[src/rtl/time_keeper_bcd.sv]
// time_keeper_bcd
//   24 h BCD time base (hh:mm:ss) clocked by the 32.768 kHz crystal clock.
//   Every edge of the divided tick clock advances time by one second. The
//   time can be loaded through a valid/ready interface, which runs IDLE ->
//   CHECK -> COMMIT before the new time appears on the outputs.
//   Optional alarm feature: define TIME_ALARM_EN.
// Ports
//   clk_i, rstn_i      crystal clock, asynchronous active-low reset
//   tick_clk_i         divided clock; each edge counts one second
//   set_valid_i/ready  load handshake; set_hh/mm/ss_i are BCD load values
//   set_err_o          pulse in COMMIT when the load was out of range
//   hour_o/min_o/sec_o registered BCD time
//   sec_pulse_o        pulse when the time advanced because of a tick
//   alarm_*            (TIME_ALARM_EN only) alarm compare, enable, ack, flag
module time_keeper_bcd #(
  parameter logic       TICK_RST = 1'b1,
  parameter logic [5:0] RST_HH   = 6'h00,
  parameter logic [6:0] RST_MM   = 7'h00,
  parameter logic [6:0] RST_SS   = 7'h00
) (
  input  logic       clk_i,
  input  logic       rstn_i,
`ifdef TIME_ALARM_EN
  input  logic       alarm_en_i,
  input  logic [5:0] alarm_hh_i,
  input  logic [6:0] alarm_mm_i,
  input  logic       alarm_ack_i,
  output logic       alarm_o,
`endif
  input  logic       tick_clk_i,
  input  logic       set_valid_i,
  output logic       set_ready_o,
  input  logic [5:0] set_hh_i,
  input  logic [6:0] set_mm_i,
  input  logic [6:0] set_ss_i,
  output logic       set_err_o,
  output logic [5:0] hour_o,
  output logic [6:0] min_o,
  output logic [6:0] sec_o,
  output logic       sec_pulse_o
);

  typedef enum logic [1:0] {IDLE, CHECK, COMMIT} state_t;

  state_t     state;
  logic       tick_q;
  logic [5:0] sh_hh;
  logic [6:0] sh_mm;
  logic [6:0] sh_ss;
  logic       load_ok;

  logic       tick_edge;
  logic       do_load;
  logic       shadow_ok;
  logic [5:0] inc_hh;
  logic [6:0] inc_mm;
  logic [6:0] inc_ss;

  function automatic logic [6:0] bcd7_inc(input logic [6:0] v);
    if (v[3:0] == 4'd9) return {v[6:4] + 3'd1, 4'd0};
    return {v[6:4], v[3:0] + 4'd1};
  endfunction

  always_comb begin
    tick_edge = tick_clk_i ^ tick_q;
    do_load   = (state == COMMIT) && load_ok;
    shadow_ok = (sh_ss[3:0] <= 4'd9) && (sh_ss[6:4] <= 3'd5) &&
                (sh_mm[3:0] <= 4'd9) && (sh_mm[6:4] <= 3'd5) &&
                (sh_hh[3:0] <= 4'd9) &&
                ((sh_hh[5:4] < 2'd2) || ((sh_hh[5:4] == 2'd2) && (sh_hh[3:0] <= 4'd3)));

    // All carries resolved in one step so 23:59:59 wraps to 00:00:00 at once.
    inc_ss = (sec_o == 7'h59) ? '0 : bcd7_inc(sec_o);
    inc_mm = min_o;
    inc_hh = hour_o;
    if (sec_o == 7'h59) begin
      inc_mm = (min_o == 7'h59) ? '0 : bcd7_inc(min_o);
      if (min_o == 7'h59) begin
        if (hour_o == 6'h23)
          inc_hh = '0;
        else if (hour_o[3:0] == 4'd9)
          inc_hh = {hour_o[5:4] + 2'd1, 4'd0};
        else
          inc_hh = {hour_o[5:4], hour_o[3:0] + 4'd1};
      end
    end
  end

  always_ff @(posedge clk_i or negedge rstn_i) begin
    if (!rstn_i) begin
      state       <= IDLE;
      tick_q      <= TICK_RST;
      sh_hh       <= '0;
      sh_mm       <= '0;
      sh_ss       <= '0;
      load_ok     <= 1'b0;
      set_ready_o <= 1'b1;
      set_err_o   <= 1'b0;
      hour_o      <= RST_HH;
      min_o       <= RST_MM;
      sec_o       <= RST_SS;
      sec_pulse_o <= 1'b0;
    end else begin
      tick_q      <= tick_clk_i;
      set_err_o   <= 1'b0;
      sec_pulse_o <= 1'b0;

      case (state)
        IDLE: begin
          if (set_valid_i && set_ready_o) begin
            sh_hh       <= set_hh_i;
            sh_mm       <= set_mm_i;
            sh_ss       <= set_ss_i;
            set_ready_o <= 1'b0;
            state       <= CHECK;
          end
        end
        CHECK: begin
          // Verdict registered here so set_err_o is high during COMMIT.
          load_ok   <= shadow_ok;
          set_err_o <= !shadow_ok;
          state     <= COMMIT;
        end
        COMMIT: begin
          set_ready_o <= 1'b1;
          state       <= IDLE;
        end
        default: begin
          set_ready_o <= 1'b1;
          state       <= IDLE;
        end
      endcase

      // A valid load overrides a coincident tick.
      if (do_load) begin
        hour_o <= sh_hh;
        min_o  <= sh_mm;
        sec_o  <= sh_ss;
      end else if (tick_edge) begin
        hour_o      <= inc_hh;
        min_o       <= inc_mm;
        sec_o       <= inc_ss;
        sec_pulse_o <= 1'b1;
      end
    end
  end

`ifdef TIME_ALARM_EN
  logic alarm_hit;

  always_comb begin
    alarm_hit = tick_edge && !do_load && alarm_en_i &&
                (inc_hh == alarm_hh_i) && (inc_mm == alarm_mm_i) && (inc_ss == 7'h00);
  end

  always_ff @(posedge clk_i or negedge rstn_i) begin
    if (!rstn_i)
      alarm_o <= 1'b0;
    else if (alarm_hit)
      alarm_o <= 1'b1;
    else if (alarm_ack_i || !alarm_en_i)
      alarm_o <= 1'b0;
  end
`endif

endmodule

[config.mk]
export PLATFORM = asap7
export DESIGN_NAME = time_keeper_bcd
export DESIGN_NICKNAME = d
export VERILOG_FILES = /design/src/rtl/time_keeper_bcd.sv
export SDC_FILE = /design/constraint.sdc
export NUM_CORES = 1
export LEC_CHECK = 0
export ABC_AREA = 1
export BUFFER_PORTS_ARGS = -buffer_cell BUFx2_ASAP7_75t_R
export CELL_PAD_IN_SITES_DETAIL_PLACEMENT = 0
export CELL_PAD_IN_SITES_GLOBAL_PLACEMENT = 2
export CORE_ASPECT_RATIO = 1.2
export CORE_UTILIZATION = 38
export CORNER = TC
export CTS_BUF_LIST = BUFx8_ASAP7_75t_R BUFx16f_ASAP7_75t_R
export DETAILED_ROUTE_END_ITERATION = 10
export PLACE_DENSITY_LB_ADDON = 0.1
export SLEW_MARGIN = 20
export SYNTH_ARGS = -nofsm -noshare
export SYNTH_HDL_FRONTEND = slang
export SYNTH_SLANG_ARGS = --single-unit
[constraint.sdc]
# times in ps, capacitances in fF
create_clock -name clk_i -period 360 [get_ports clk_i]
set_clock_uncertainty 20 [all_clocks]
set_input_delay 72 -clock clk_i [delete_from_list [all_inputs] [get_ports clk_i]]
set_output_delay 72 -clock clk_i [all_outputs]
set_load 5 [all_outputs]
### After elaboration in Yosys (flattened, before gate mapping)

Cells that the tools add are included.

* latch bits: 0
* ROM bits: 0
* bits in writable memories: 0
* word-level logic and storage cells: 91
* memories: 0
* output and inout port bits: 23
* input port bits: 24
* register bits: 47

* add/sub/neg operators: 6
* div/mod/pow operators: 0
* shift operators: 0
* reductions and logical operators: 24
* $mul: 0
* $lt $le $gt $ge: 7
* eq/ne operators: 10
* bitwise logic cells: 2
* multiplexer cells: 27

Operators with widths (number)
* 2-to-1 mux 7 bit: 11
* 2-to-1 mux 6 bit: 6
* == test 7 bit (second input constant): 2
* adder 4 x 1 -> 4 bit (second input constant): 3
* == test 4 bit (second input constant): 3
* less-or-equal comparator 4 bit (second input constant): 3
* nonzero test 3 bit: 3
* logical AND 1 bit: 8
* AND reduction 2 bit: 4
* 2-to-1 mux 1 bit: 7
* adder 3 x 1 -> 3 bit (second input constant): 2
* == test 6 bit (second input constant): 1
* less-or-equal comparator 3 bit (second input constant): 2
* AND reduction 3 bit: 2
* nonzero test 2 bit: 3
* == test 2 bit (second input constant): 2
* less-or-equal comparator 4 x 2 -> 1 bit (second input constant): 1
* case mux 2 bit (2 select lines): 1
* AND reduction 4 bit: 1
* adder 2 x 1 -> 2 bit (second input constant): 1
* == test 2 x 1 -> 1 bit (second input constant): 1
* logical NOT 2 bit: 1
* < comparator 2 bit (second input constant): 1
* 2-to-1 mux 2 bit: 1
* other kinds (6): 6

### Depth between registers and ports, before layout

Gate-level depths: netlist (run 1).

* depth after elaboration: 8
* mapped depth: 8
* gate-level depth less buffers: 8

### Worst setup path after synthesis (run 1)

Ideal clock, no wire load.

* path type: register to register
* from: register state[0]
* to: register hour_o[4]
* path slack: 67.7 ps
* arrival time: 249.5 ps
* path buffers: 1
* cell stages (with the launch flop): 7
* data required time: 317.2 ps
* period minus slack after synthesis: 292.3 ps
* library setup time: 22.8 ps
* cells stage by stage: DFFASRHQNx1 > NAND3x1 > BUFx6f > OAI21x1 > NAND3x2 > NOR3x1 > NOR2x1

* longest elaborated chain between the ends: 4
* elaborated cells on any way between the ends: 8
* those cells by class: eq/ne: 1; mux: 1; reduce/logical: 6

Ends and longest elaborated chain
* start, declared: line 45 `state_t state;`
* start signal, assigned: line 91 `state <= IDLE;`
* start signal, assigned: line 115 `state <= CHECK;`
* start signal, assigned: line 122 `state <= COMMIT;`
* == test 2 bit *: line 66 `do_load = (state == COMMIT) && load_ok;`
* logical AND 1 bit *: line 66
* nonzero test 3 bit (no source line) / nonzero test 2 bit (equally long branches)
* AND reduction 4 bit (no source line)
* end signal, assigned: line 136 `hour_o <= sh_hh;`
* end signal, assigned: line 140 `hour_o <= inc_hh;`
* end, declared: line 37 `output logic [5:0] hour_o,`

Mark *: on every way between the ends. The rest lies on a longest branch, timed or not.
A chain may end at the register's enable or synchronous reset.

### Worst setup path after layout (run 1)

Ends and elaborated chain as after synthesis.

==> results of run 1 <==
report_power, final:
| group | internal, W | switching (W) |
|---|---|---|
| clock network | 0.0000492 | 0.0000507 |
| registers | 0.000220 | 0.0000615 |
| logic | 0.000149 | 0.000196 |
worst register-to-register path: stages, from the launching register on:
cell and delay (ps):
DFFASRHQNx1 79, NAND3x1 47, OAI21x1 57, NAND3x2 66, NOR3x1 28, NOR2x1 13
per-stage QoR:
stage          utilization, %  instances  power [W]  area, um^2  hold slack, ps
2_1_floorplan               -        322   0.000576        41.4            25.3
3_3_place_gp             45.9        447   0.000632        46.9            40.4
3_5_place_dp             45.9        447   0.000632        46.9            39.4
4_1_cts                  46.9        455   0.000733        47.9            5.28
5_1_grt                  46.9        455   0.000758        47.9            3.98
6_report                 46.9        455   0.000727        47.9            5.19
flip-flops by register name, indices dropped and copies added (netlist names), 2 cells and up:
signal	cells
hour_o	6
min_o	7
sec_o	7
sh_hh	6
sh_mm	7
sh_ss	7
state	2
routing by layer:
layer,track usage [%],vias to the layer above,routed length [um]
M1,-,1025,-
M2,14.9,1434,313
M3,11.7,104,339
M4,2.05,30,52
M5,2.28,0,28
M6,0,0,0
M7,0,-,0
placed cells by master, fill, tap and decap left out, types with 5 or more instances in the layout:
cell / instances
BUFx2: 46
BUFx8: 5
AND2x2: 8
INVx1: 39
DFFASRHQNx1: 47
NOR2x1: 44
TIEHIx1: 47
AOI21x1: 9
BUFx3: 7
OR3x1: 7
OA21x2: 5
AO21x1: 27
OAI21x1: 17
XOR2x2: 7
NAND2x1: 22
cell type report:
| type | instances | area (um^2) |
|---|---|---|
| Inverter | 39 | 1.74 |
| Fill cell | 591 | 54.3 |
| Multi-Input combinational cell | 179 | 18.9 |
| Tap cell | 82 | 2.39 |
| Timing Repair Buffer | 53 | 3.97 |
| Tie cell | 47 | 2.06 |
| Sequential cell | 47 | 17.8 |
| Clock buffer | 5 | 0.875 |
| Clock inverter | 3 | 0.146 |
kinds of logic (layout without fill, tap and decap cells):
group           count (synthesis)  after routing  share of synthesized area (%)
compound gates                 71             71                           20.0
other cells                     1             47                          0.111
xor+xnor                       10             10                           4.07
buf+inv                        49            100                           6.63
simple gates                   98             98                           23.9
flops                          47             47                           45.2
how the worst max path moves through the flow:
stage | startpoint | depth (start not counted) | endpoint
after CTS | state[0] | 5 | hour_o[4]
after global placement | state[0] | 5 | hour_o[5]
after floorplan | state[0] | 6 | hour_o[4]
final | state[0] | 5 | hour_o[4]
after global routing | state[0] | 5 | hour_o[4]
after detailed placement | state[0] | 5 | hour_o[4]
==> results.sh, run 1 <==
export IMPL_gp_congestion=0.543
export IMPL_syn_mean_instance_area_um2=0.143
export IMPL_grt_ovfl_total=0
export IMPL_ys_warnings_count=1
export IMPL_critPathArrivalTime_ps=339
export IMPL_r2r_slack_ps=32
export IMPL_fin_crit_ps=328
export IMPL_start_util_pct=38.5
export IMPL_clk_latency_ps=49
export IMPL_rsz0062_at_grt="false"
export IMPL_cp_start_kind="flop"
export IMPL_cts_root_buf="BUFx8"
export IMPL_h_tree_depth=2
export IMPL_netlist_area_um2=39.4
export IMPL_critPathMaxStageDelay_ps=79
export IMPL_dp_hpwl_um=569
export IMPL_crit_type="reg2reg"
export IMPL_die_area_um2=149
export IMPL_drtAntennaViolNets=0
export IMPL_path_clk_slew_ps=18
export IMPL_ys_seq_area_share_pct=45.2
export IMPL_min_delay_path_depth=1
export IMPL_tightest_slew_ps=110
export IMPL_power_density_mw_per_mm2=15200
export IMPL_cts_tree="built"
export IMPL_row_count=41
export IMPL_fin_setup_tns_ps=0
export IMPL_clock_sinks=47
export IMPL_wl_per_cell_um=1.61
export IMPL_place_ws_ps=34.0
export IMPL_status="completed"
export IMPL_dr_pass1_iters=2
export IMPL_worstReg2RegStart="state[0]"
export IMPL_crit_chain="NAND3x1, OAI21x1, NAND3x2, NOR3x1, NOR2x1"
export IMPL_synth_top_flop_cell="DFFASRHQNx1"
export IMPL_grt_pass1_wl_mm=1.18
export IMPL_netlist_instances=276
export IMPL_max_slew_margin_pct=65.6
export IMPL_die_y_um=13.2
export IMPL_via_count=2593
export IMPL_hold_end="tick_q"
export IMPL_synth_top_cell_by_area="DFFASRHQNx1"
export IMPL_drt_initial_drc_count=49
export IMPL_track_usage_pct=6.26
export IMPL_finalCritPeriodShare_pct=91.1
export IMPL_maxCapViolations=0
export IMPL_drc=0
export IMPL_hold_viol_final=0
export IMPL_nets=396
export IMPL_worstSetupEndpointType="flop"
export IMPL_p_leak_nw=32.6
export IMPL_critPathMaxFanout=10
export IMPL_synthTopCellsByCount="DFFASRHQNx1, NOR2x1, INVx1"
export IMPL_cts_hold_buf=0
export IMPL_grt_max_degree=30
export IMPL_finalMaxSlewViolations=0
export IMPL_ys_ff_latch=47
export IMPL_required_ps=371
export IMPL_async_flop_share_pct=100
export IMPL_avgViaCountPerCell=5.70
export IMPL_layout_drive_gt1_share_pct=25.2
export IMPL_setup_slack_ps=32.0
export IMPL_wirelength_um=734
export IMPL_syn_to_final_growth_pct=21.6
export IMPL_r2r_cells=5
export IMPL_antenna_diode_count=0
export IMPL_clockBufferDepth=2
export IMPL_die_w_um=11.3
export IMPL_fmax_ghz=3.05
export IMPL_timing_critical_path_buf_inv=0
export IMPL_finalSetupViolations=0
export IMPL_hp_class="in2reg"
export IMPL_cp_top_family="simple AND/OR/NAND/NOR gates"
export IMPL_core_area_um2=102
export IMPL_yosysMostFrequentCell="DFFASRHQNx1"
export IMPL_hp_start="tick_clk_i"
export IMPL_synthDominantCellAreaShare_pct=45.2
export IMPL_reg2reg_to="hour_o[4]"
export IMPL_ios=47
export IMPL_cts_buffers=5
export IMPL_port_buffers=46
export IMPL_synth_area_top_cells="DFFASRHQNx1, NOR2x1, AO21x1"
export IMPL_ir_drop_mv=4.56
export IMPL_cts_resized=0
export IMPL_grt_pass1_vias=2459
export IMPL_synth_cell_types=29
export IMPL_cts_setup_buffers=0
export IMPL_slowest_stage="DFFASRHQNx1"
(Power assumes the default switching activity.)
==> run 2: changes to the inputs <==
==> constraint.sdc (replaced) <==
# times in ps, capacitances in fF
create_clock -name clk_i -period 320 [get_ports clk_i]
set_clock_uncertainty 20 [all_clocks]
set_input_delay 64 -clock clk_i [delete_from_list [all_inputs] [get_ports clk_i]]
set_output_delay 64 -clock clk_i [all_outputs]
set_load 5 [all_outputs]
==> results.sh, run 2 (synthesis results as in run 1) <==
export IMPL_hp_class="in2reg"
export IMPL_fmax_ghz=3.32
export IMPL_die_w_um=11.3
export IMPL_grt_pass1_wl_mm=1.21
export IMPL_p_clk_share_pct=14.3
export IMPL_via_count=2667
export IMPL_tightest_slew_ps=83.0
export IMPL_cts_root_buf="BUFx8"
export IMPL_timing_hold_ws_ps=12.6
export IMPL_ios=47
export IMPL_p_leak_nw=34.4
export IMPL_cts_buffers=5
export IMPL_max_slew_margin_pct=74.1
export IMPL_cp_start_kind="flop"
export IMPL_fin_crit_ps=301
export IMPL_worstSetupEndpointType="flop"
export IMPL_nets=405
export IMPL_gp_congestion=0.562
export IMPL_grt_max_degree=31
export IMPL_grt_ovfl_total=0
export IMPL_drtAntennaViolNets=0
export IMPL_rsz0062_at_grt="false"
export IMPL_required_ps=332
export IMPL_critPathArrivalTime_ps=313
export IMPL_mostFrequentLayoutCell="BUFx2"
export IMPL_ir_drop_mv=5.64
export IMPL_clock_sinks=47
export IMPL_stdcell_area_um2=49.1
export IMPL_finalSetupViolations=0
export IMPL_layout_drive_gt1_share_pct=27.5
export IMPL_hold_viol_final=0
export IMPL_antenna_diode_count=0
export IMPL_internal_power_w=0.000480
export IMPL_wl_per_cell_um=1.65
export IMPL_layout_common_cells="BUFx2, DFFASRHQNx1, TIEHIx1, NOR2x1, INVx1"
export IMPL_row_count=41
export IMPL_core_area_um2=102
export IMPL_status="completed"
export IMPL_p_comb_share_pct=48.3
export IMPL_path_clk_slew_ps=19
export IMPL_finalMaxSlewViolations=0
export IMPL_track_usage_pct=6.42
export IMPL_grt_pass1_vias=2546
export IMPL_p_sw_share_pct=42.8
export IMPL_avgViaCountPerCell=5.75
export IMPL_stdcell_count=464
export IMPL_drc=0
export IMPL_maxCapViolations=0
export IMPL_clockBufferDepth=2
export IMPL_crit_type="reg2reg"
export IMPL_wirelength_um=764
export IMPL_start_util_pct=38.5
export IMPL_critPathMaxFanout=17
export IMPL_power_density_mw_per_mm2=17100
export IMPL_final_core_util_pct=48.0
export IMPL_h_tree_depth=2
export IMPL_port_buffers=46
export IMPL_syn_to_final_growth_pct=24.6
export IMPL_p_switching_w=0.000359
export IMPL_post_dp_cell_area_um2=47.3
export IMPL_clk_latency_ps=50
export IMPL_die_area_um2=149
export IMPL_drt_initial_drc_count=34
export IMPL_cts_tree="built"
export IMPL_p_seq_share_pct=37.4
export IMPL_die_y_um=13.2
export IMPL_dp_cells=450
export IMPL_dr_pass1_iters=2
export IMPL_fin_setup_tns_ps=0
export IMPL_finalCritPeriodShare_pct=94.0
export IMPL_dp_hpwl_um=586
[run 2: cell types whose count changed in the layout (fill, tap and decap cells not counted), moves of 2 or more]
| cell | change |
|---|---|
| BUFx2 | +2 |
| BUFx3 | +4 |
| BUFx6f | +2 |
| INVx1 | -2 |
| INVx3 | +2 |
[run 2: power by group through the flow]
stage,sequential (W),clock [W],combinational [W]
floorplan,0.000307,0,0.000341
global placement,0.000318,0,0.000403
finish,0.000314,0.000120,0.000406
detailed placement,0.000319,0,0.000403
global route,0.000320,0.000128,0.000428
CTS,0.000315,0.000123,0.000405
[run 2: worst max-delay path, stage by stage, from the launching register on]
cell,delay (ps)
DFFASRHQNx1,71
INVx2,24
NAND3x2,27
BUFx6f,34
OAI21x1,30
NAND3x1,45
NAND2x1,19
OAI21x1,10
[run 2: layout make-up]
cell class	count	area, um^2
flip-flops and latches	47	17.8
repair buffers	61	4.75
inverters	39	1.74
tie cells	47	2.06
well taps	82	2.39
clock inverters	3	0.233
clock buffers	5	0.875
multi-input cells	180	19.2
fillers	593	53.2
[run 2: path summary, 6_finish.rpt]
| check | startpoint | end | slack (ps) | cells past startpoint |
|---|---|---|---|---|
| setup / recovery | state[1] | hour_o[1] | 19 | 7 |
| hold / removal | set_hh_i[5] | sh_hh[5] | 13 | 2 |
| setup reg to reg | state[1] | hour_o[1] | 19 | 7 |
| hold reg to reg | set_ready_o | set_ready_o | 39 | 1 |
| max in group asynchronous | rstn_i | hour_o[3] | 190 | 3 |
| min in group asynchronous | rstn_i | sec_o[3] | 14 | 2 |
[run 2: layer usage]
layer	wire length [um]	up-vias	GRT usage, %
M4	47	30	2.19
M6	0	0	0
M7	0	-	0
M3	352	109	11.8
M5	31	0	2.58
M1	-	1044	-
M2	333	1484	15.2
[run 2: repair_timing]
item                                    4_1_cts  5_1_grt
hold buffers                                  1        1
hold endpoints to repair                      1        1
endpoints found under the setup margin        0        6
gates resized for setup                       0        1
setup buffers                                 0        3
[run 2: metrics by stage]
stage                     setup slack, ps  power (W)
final                                19.2   0.000840
after global routing                 8.44   0.000876
after CTS                            4.07   0.000843
after floorplan                      27.7   0.000648
after detailed placement             3.88   0.000722
after global placement               10.5   0.000721
==> run 3: changes to the inputs <==
--- a/config.mk
+++ b/config.mk
@@ -15,6 +15,7 @@
 export CTS_BUF_LIST = BUFx8_ASAP7_75t_R BUFx16f_ASAP7_75t_R
 export DETAILED_ROUTE_END_ITERATION = 10
 export PLACE_DENSITY_LB_ADDON = 0.1
+export REMOVE_ABC_BUFFERS = 1
 export SLEW_MARGIN = 20
 export SYNTH_ARGS = -nofsm -noshare
 export SYNTH_HDL_FRONTEND = slang
==> results.sh, run 3 (synthesis results as in run 1) <==
export IMPL_die_y_um=13.2
export IMPL_die_w_um=11.3
export IMPL_drtAntennaViolNets=0
export IMPL_max_slew_margin_pct=59.9
export IMPL_slowest_stage="DFFASRHQNx1"
export IMPL_path_clk_slew_ps=18
export IMPL_layout_drive_gt1_share_pct=27.1
export IMPL_clock_sinks=47
export IMPL_ir_drop_mv=4.53
export IMPL_grt_ovfl_total=0
export IMPL_post_dp_cell_area_um2=47.3
export IMPL_row_count=41
export IMPL_finalSetupViolations=0
export IMPL_layout_common_cells="BUFx2, DFFASRHQNx1, TIEHIx1, NOR2x1, INVx1"
export IMPL_dr_pass1_iters=3
export IMPL_syn_to_final_growth_pct=24.1
export IMPL_required_ps=333
export IMPL_cts_root_buf="BUFx8"
export IMPL_via_count=2611
export IMPL_nets=403
export IMPL_track_usage_pct=6.69
export IMPL_grt_pass1_vias=2587
export IMPL_hp_class="in2async"
export IMPL_stdcell_area_um2=48.9
export IMPL_drt_initial_drc_count=46
export IMPL_tightest_slew_ps=128
export IMPL_dp_hpwl_um=572
export IMPL_ios=47
export IMPL_antenna_diode_count=0
export IMPL_core_area_um2=102
export IMPL_clk_latency_ps=50
export IMPL_finalMaxSlewViolations=0
export IMPL_timing_hold_ws_ps=10.7
export IMPL_fin_crit_ps=297
export IMPL_p_leak_nw=34.0
export IMPL_power_density_mw_per_mm2=17200
export IMPL_grt_max_degree=43
export IMPL_port_buffers=46
export IMPL_start_util_pct=38.5
export IMPL_crit_type="reg2reg"
export IMPL_die_area_um2=149
export IMPL_critPathArrivalTime_ps=310
export IMPL_clockBufferDepth=2
export IMPL_critPathMaxStageDelay_ps=70
export IMPL_fmax_ghz=3.37
export IMPL_dp_cells=451
export IMPL_timing_critical_path_buf_inv=2
export IMPL_crit_chain="INVx2, NAND3x2, BUFx4f, OAI21x1, NAND3x1, NAND2x1, OAI21x1"
export IMPL_final_core_util_pct=47.8
export IMPL_h_tree_depth=2
export IMPL_critPathMostFrequentCell="OAI21x1"
export IMPL_cp_top_family="simple AND/OR/NAND/NOR gates"
export IMPL_finalCritPeriodShare_pct=92.7
export IMPL_fin_setup_tns_ps=0
export IMPL_drc=0
export IMPL_wirelength_um=763
export IMPL_worstSetupEndpointType="flop"
export IMPL_cts_tree="built"
export IMPL_stdcell_count=462
export IMPL_critPathMaxFanout=12
export IMPL_grt_pass1_wl_mm=1.25
export IMPL_maxCapViolations=0
export IMPL_rsz0062_at_grt="false"
export IMPL_wl_per_cell_um=1.65
export IMPL_hold_viol_final=0
export IMPL_avgViaCountPerCell=5.65
export IMPL_cp_start_kind="flop"
export IMPL_cts_buffers=5
export IMPL_status="completed"
export IMPL_gp_congestion=0.523
==> run 3: worst reg2reg max path: cells and delay by family (launching register included) <==
family,cells,stage delay [ps]
AOI/OAI and AO/OA,2,42
buffers and inverters,2,59
DFF,1,70
and+or+nand+nor,3,91
==> run 3: worst paths after layout <==
| kind | startpoint | to | slack [ps] | cells after the start |
|---|---|---|---|---|
| max | state[1] | hour_o[2] | 23 | 7 |
| min | rstn_i | sh_mm[4] | 11 | 1 |
| max reg2reg | state[1] | hour_o[2] | 23 | 7 |
| min reg2reg | set_ready_o | set_ready_o | 41 | 1 |
| max in group asynchronous | rstn_i | state[1] | 188 | 2 |
| min in group clk_i | tick_clk_i | tick_q | 13 | 2 |
==> run 3: per-stage QoR <==
stage,total power (W),setup slack (ps)
floorplan,0.000636,-79.9
global placement,0.000720,10.7
CTS,0.000842,3.38
finish,0.000840,23.4
detailed placement,0.000722,3.83
global route,0.000877,9.17
==> run 3: cell type report <==
| cell class | count | area (um^2) |
|---|---|---|
| inverters | 39 | 1.74 |
| well taps | 82 | 2.39 |
| flip-flops and latches | 47 | 17.8 |
| clock buffers | 5 | 0.875 |
| fillers | 588 | 53.3 |
| tie cells | 47 | 2.06 |
| clock inverters | 3 | 0.233 |
| repair buffers | 59 | 4.56 |
| multi-input cells | 180 | 19.2 |
==> run 3: where the power goes <==
part	switching [W]	total, W	internal, W
sequential	0.0000645	0.000312	0.000247
clock	0.0000631	0.000121	0.0000575
combinational	0.000231	0.000407	0.000176
total	0.000359	0.000840	0.000480
==> run 3: metal layers <==
| layer | share of wire [%] | wire length [um] | vias up | global-route usage [%] |
|---|---|---|---|---|
| M7 | 0 | 0 | - | 0 |
| M6 | 0 | 0 | 0 | 0 |
| M5 | 3.7 | 28 | 0 | 2.30 |
| M4 | 6.4 | 49 | 28 | 2.25 |
| M3 | 50 | 385 | 92 | 13.6 |
| M2 | 39 | 299 | 1451 | 14.5 |
| M1 | - | - | 1040 | - |
==> run 3: repair_timing <==
| action | CTS | global route |
|---|---|---|
| setup buffers | 0 | 1 |
| hold buffers | 1 | 0 |
| setup endpoints to repair | 0 | 6 |
| resized for setup | 0 | 2 |
| hold endpoints to repair | 1 | 0 |
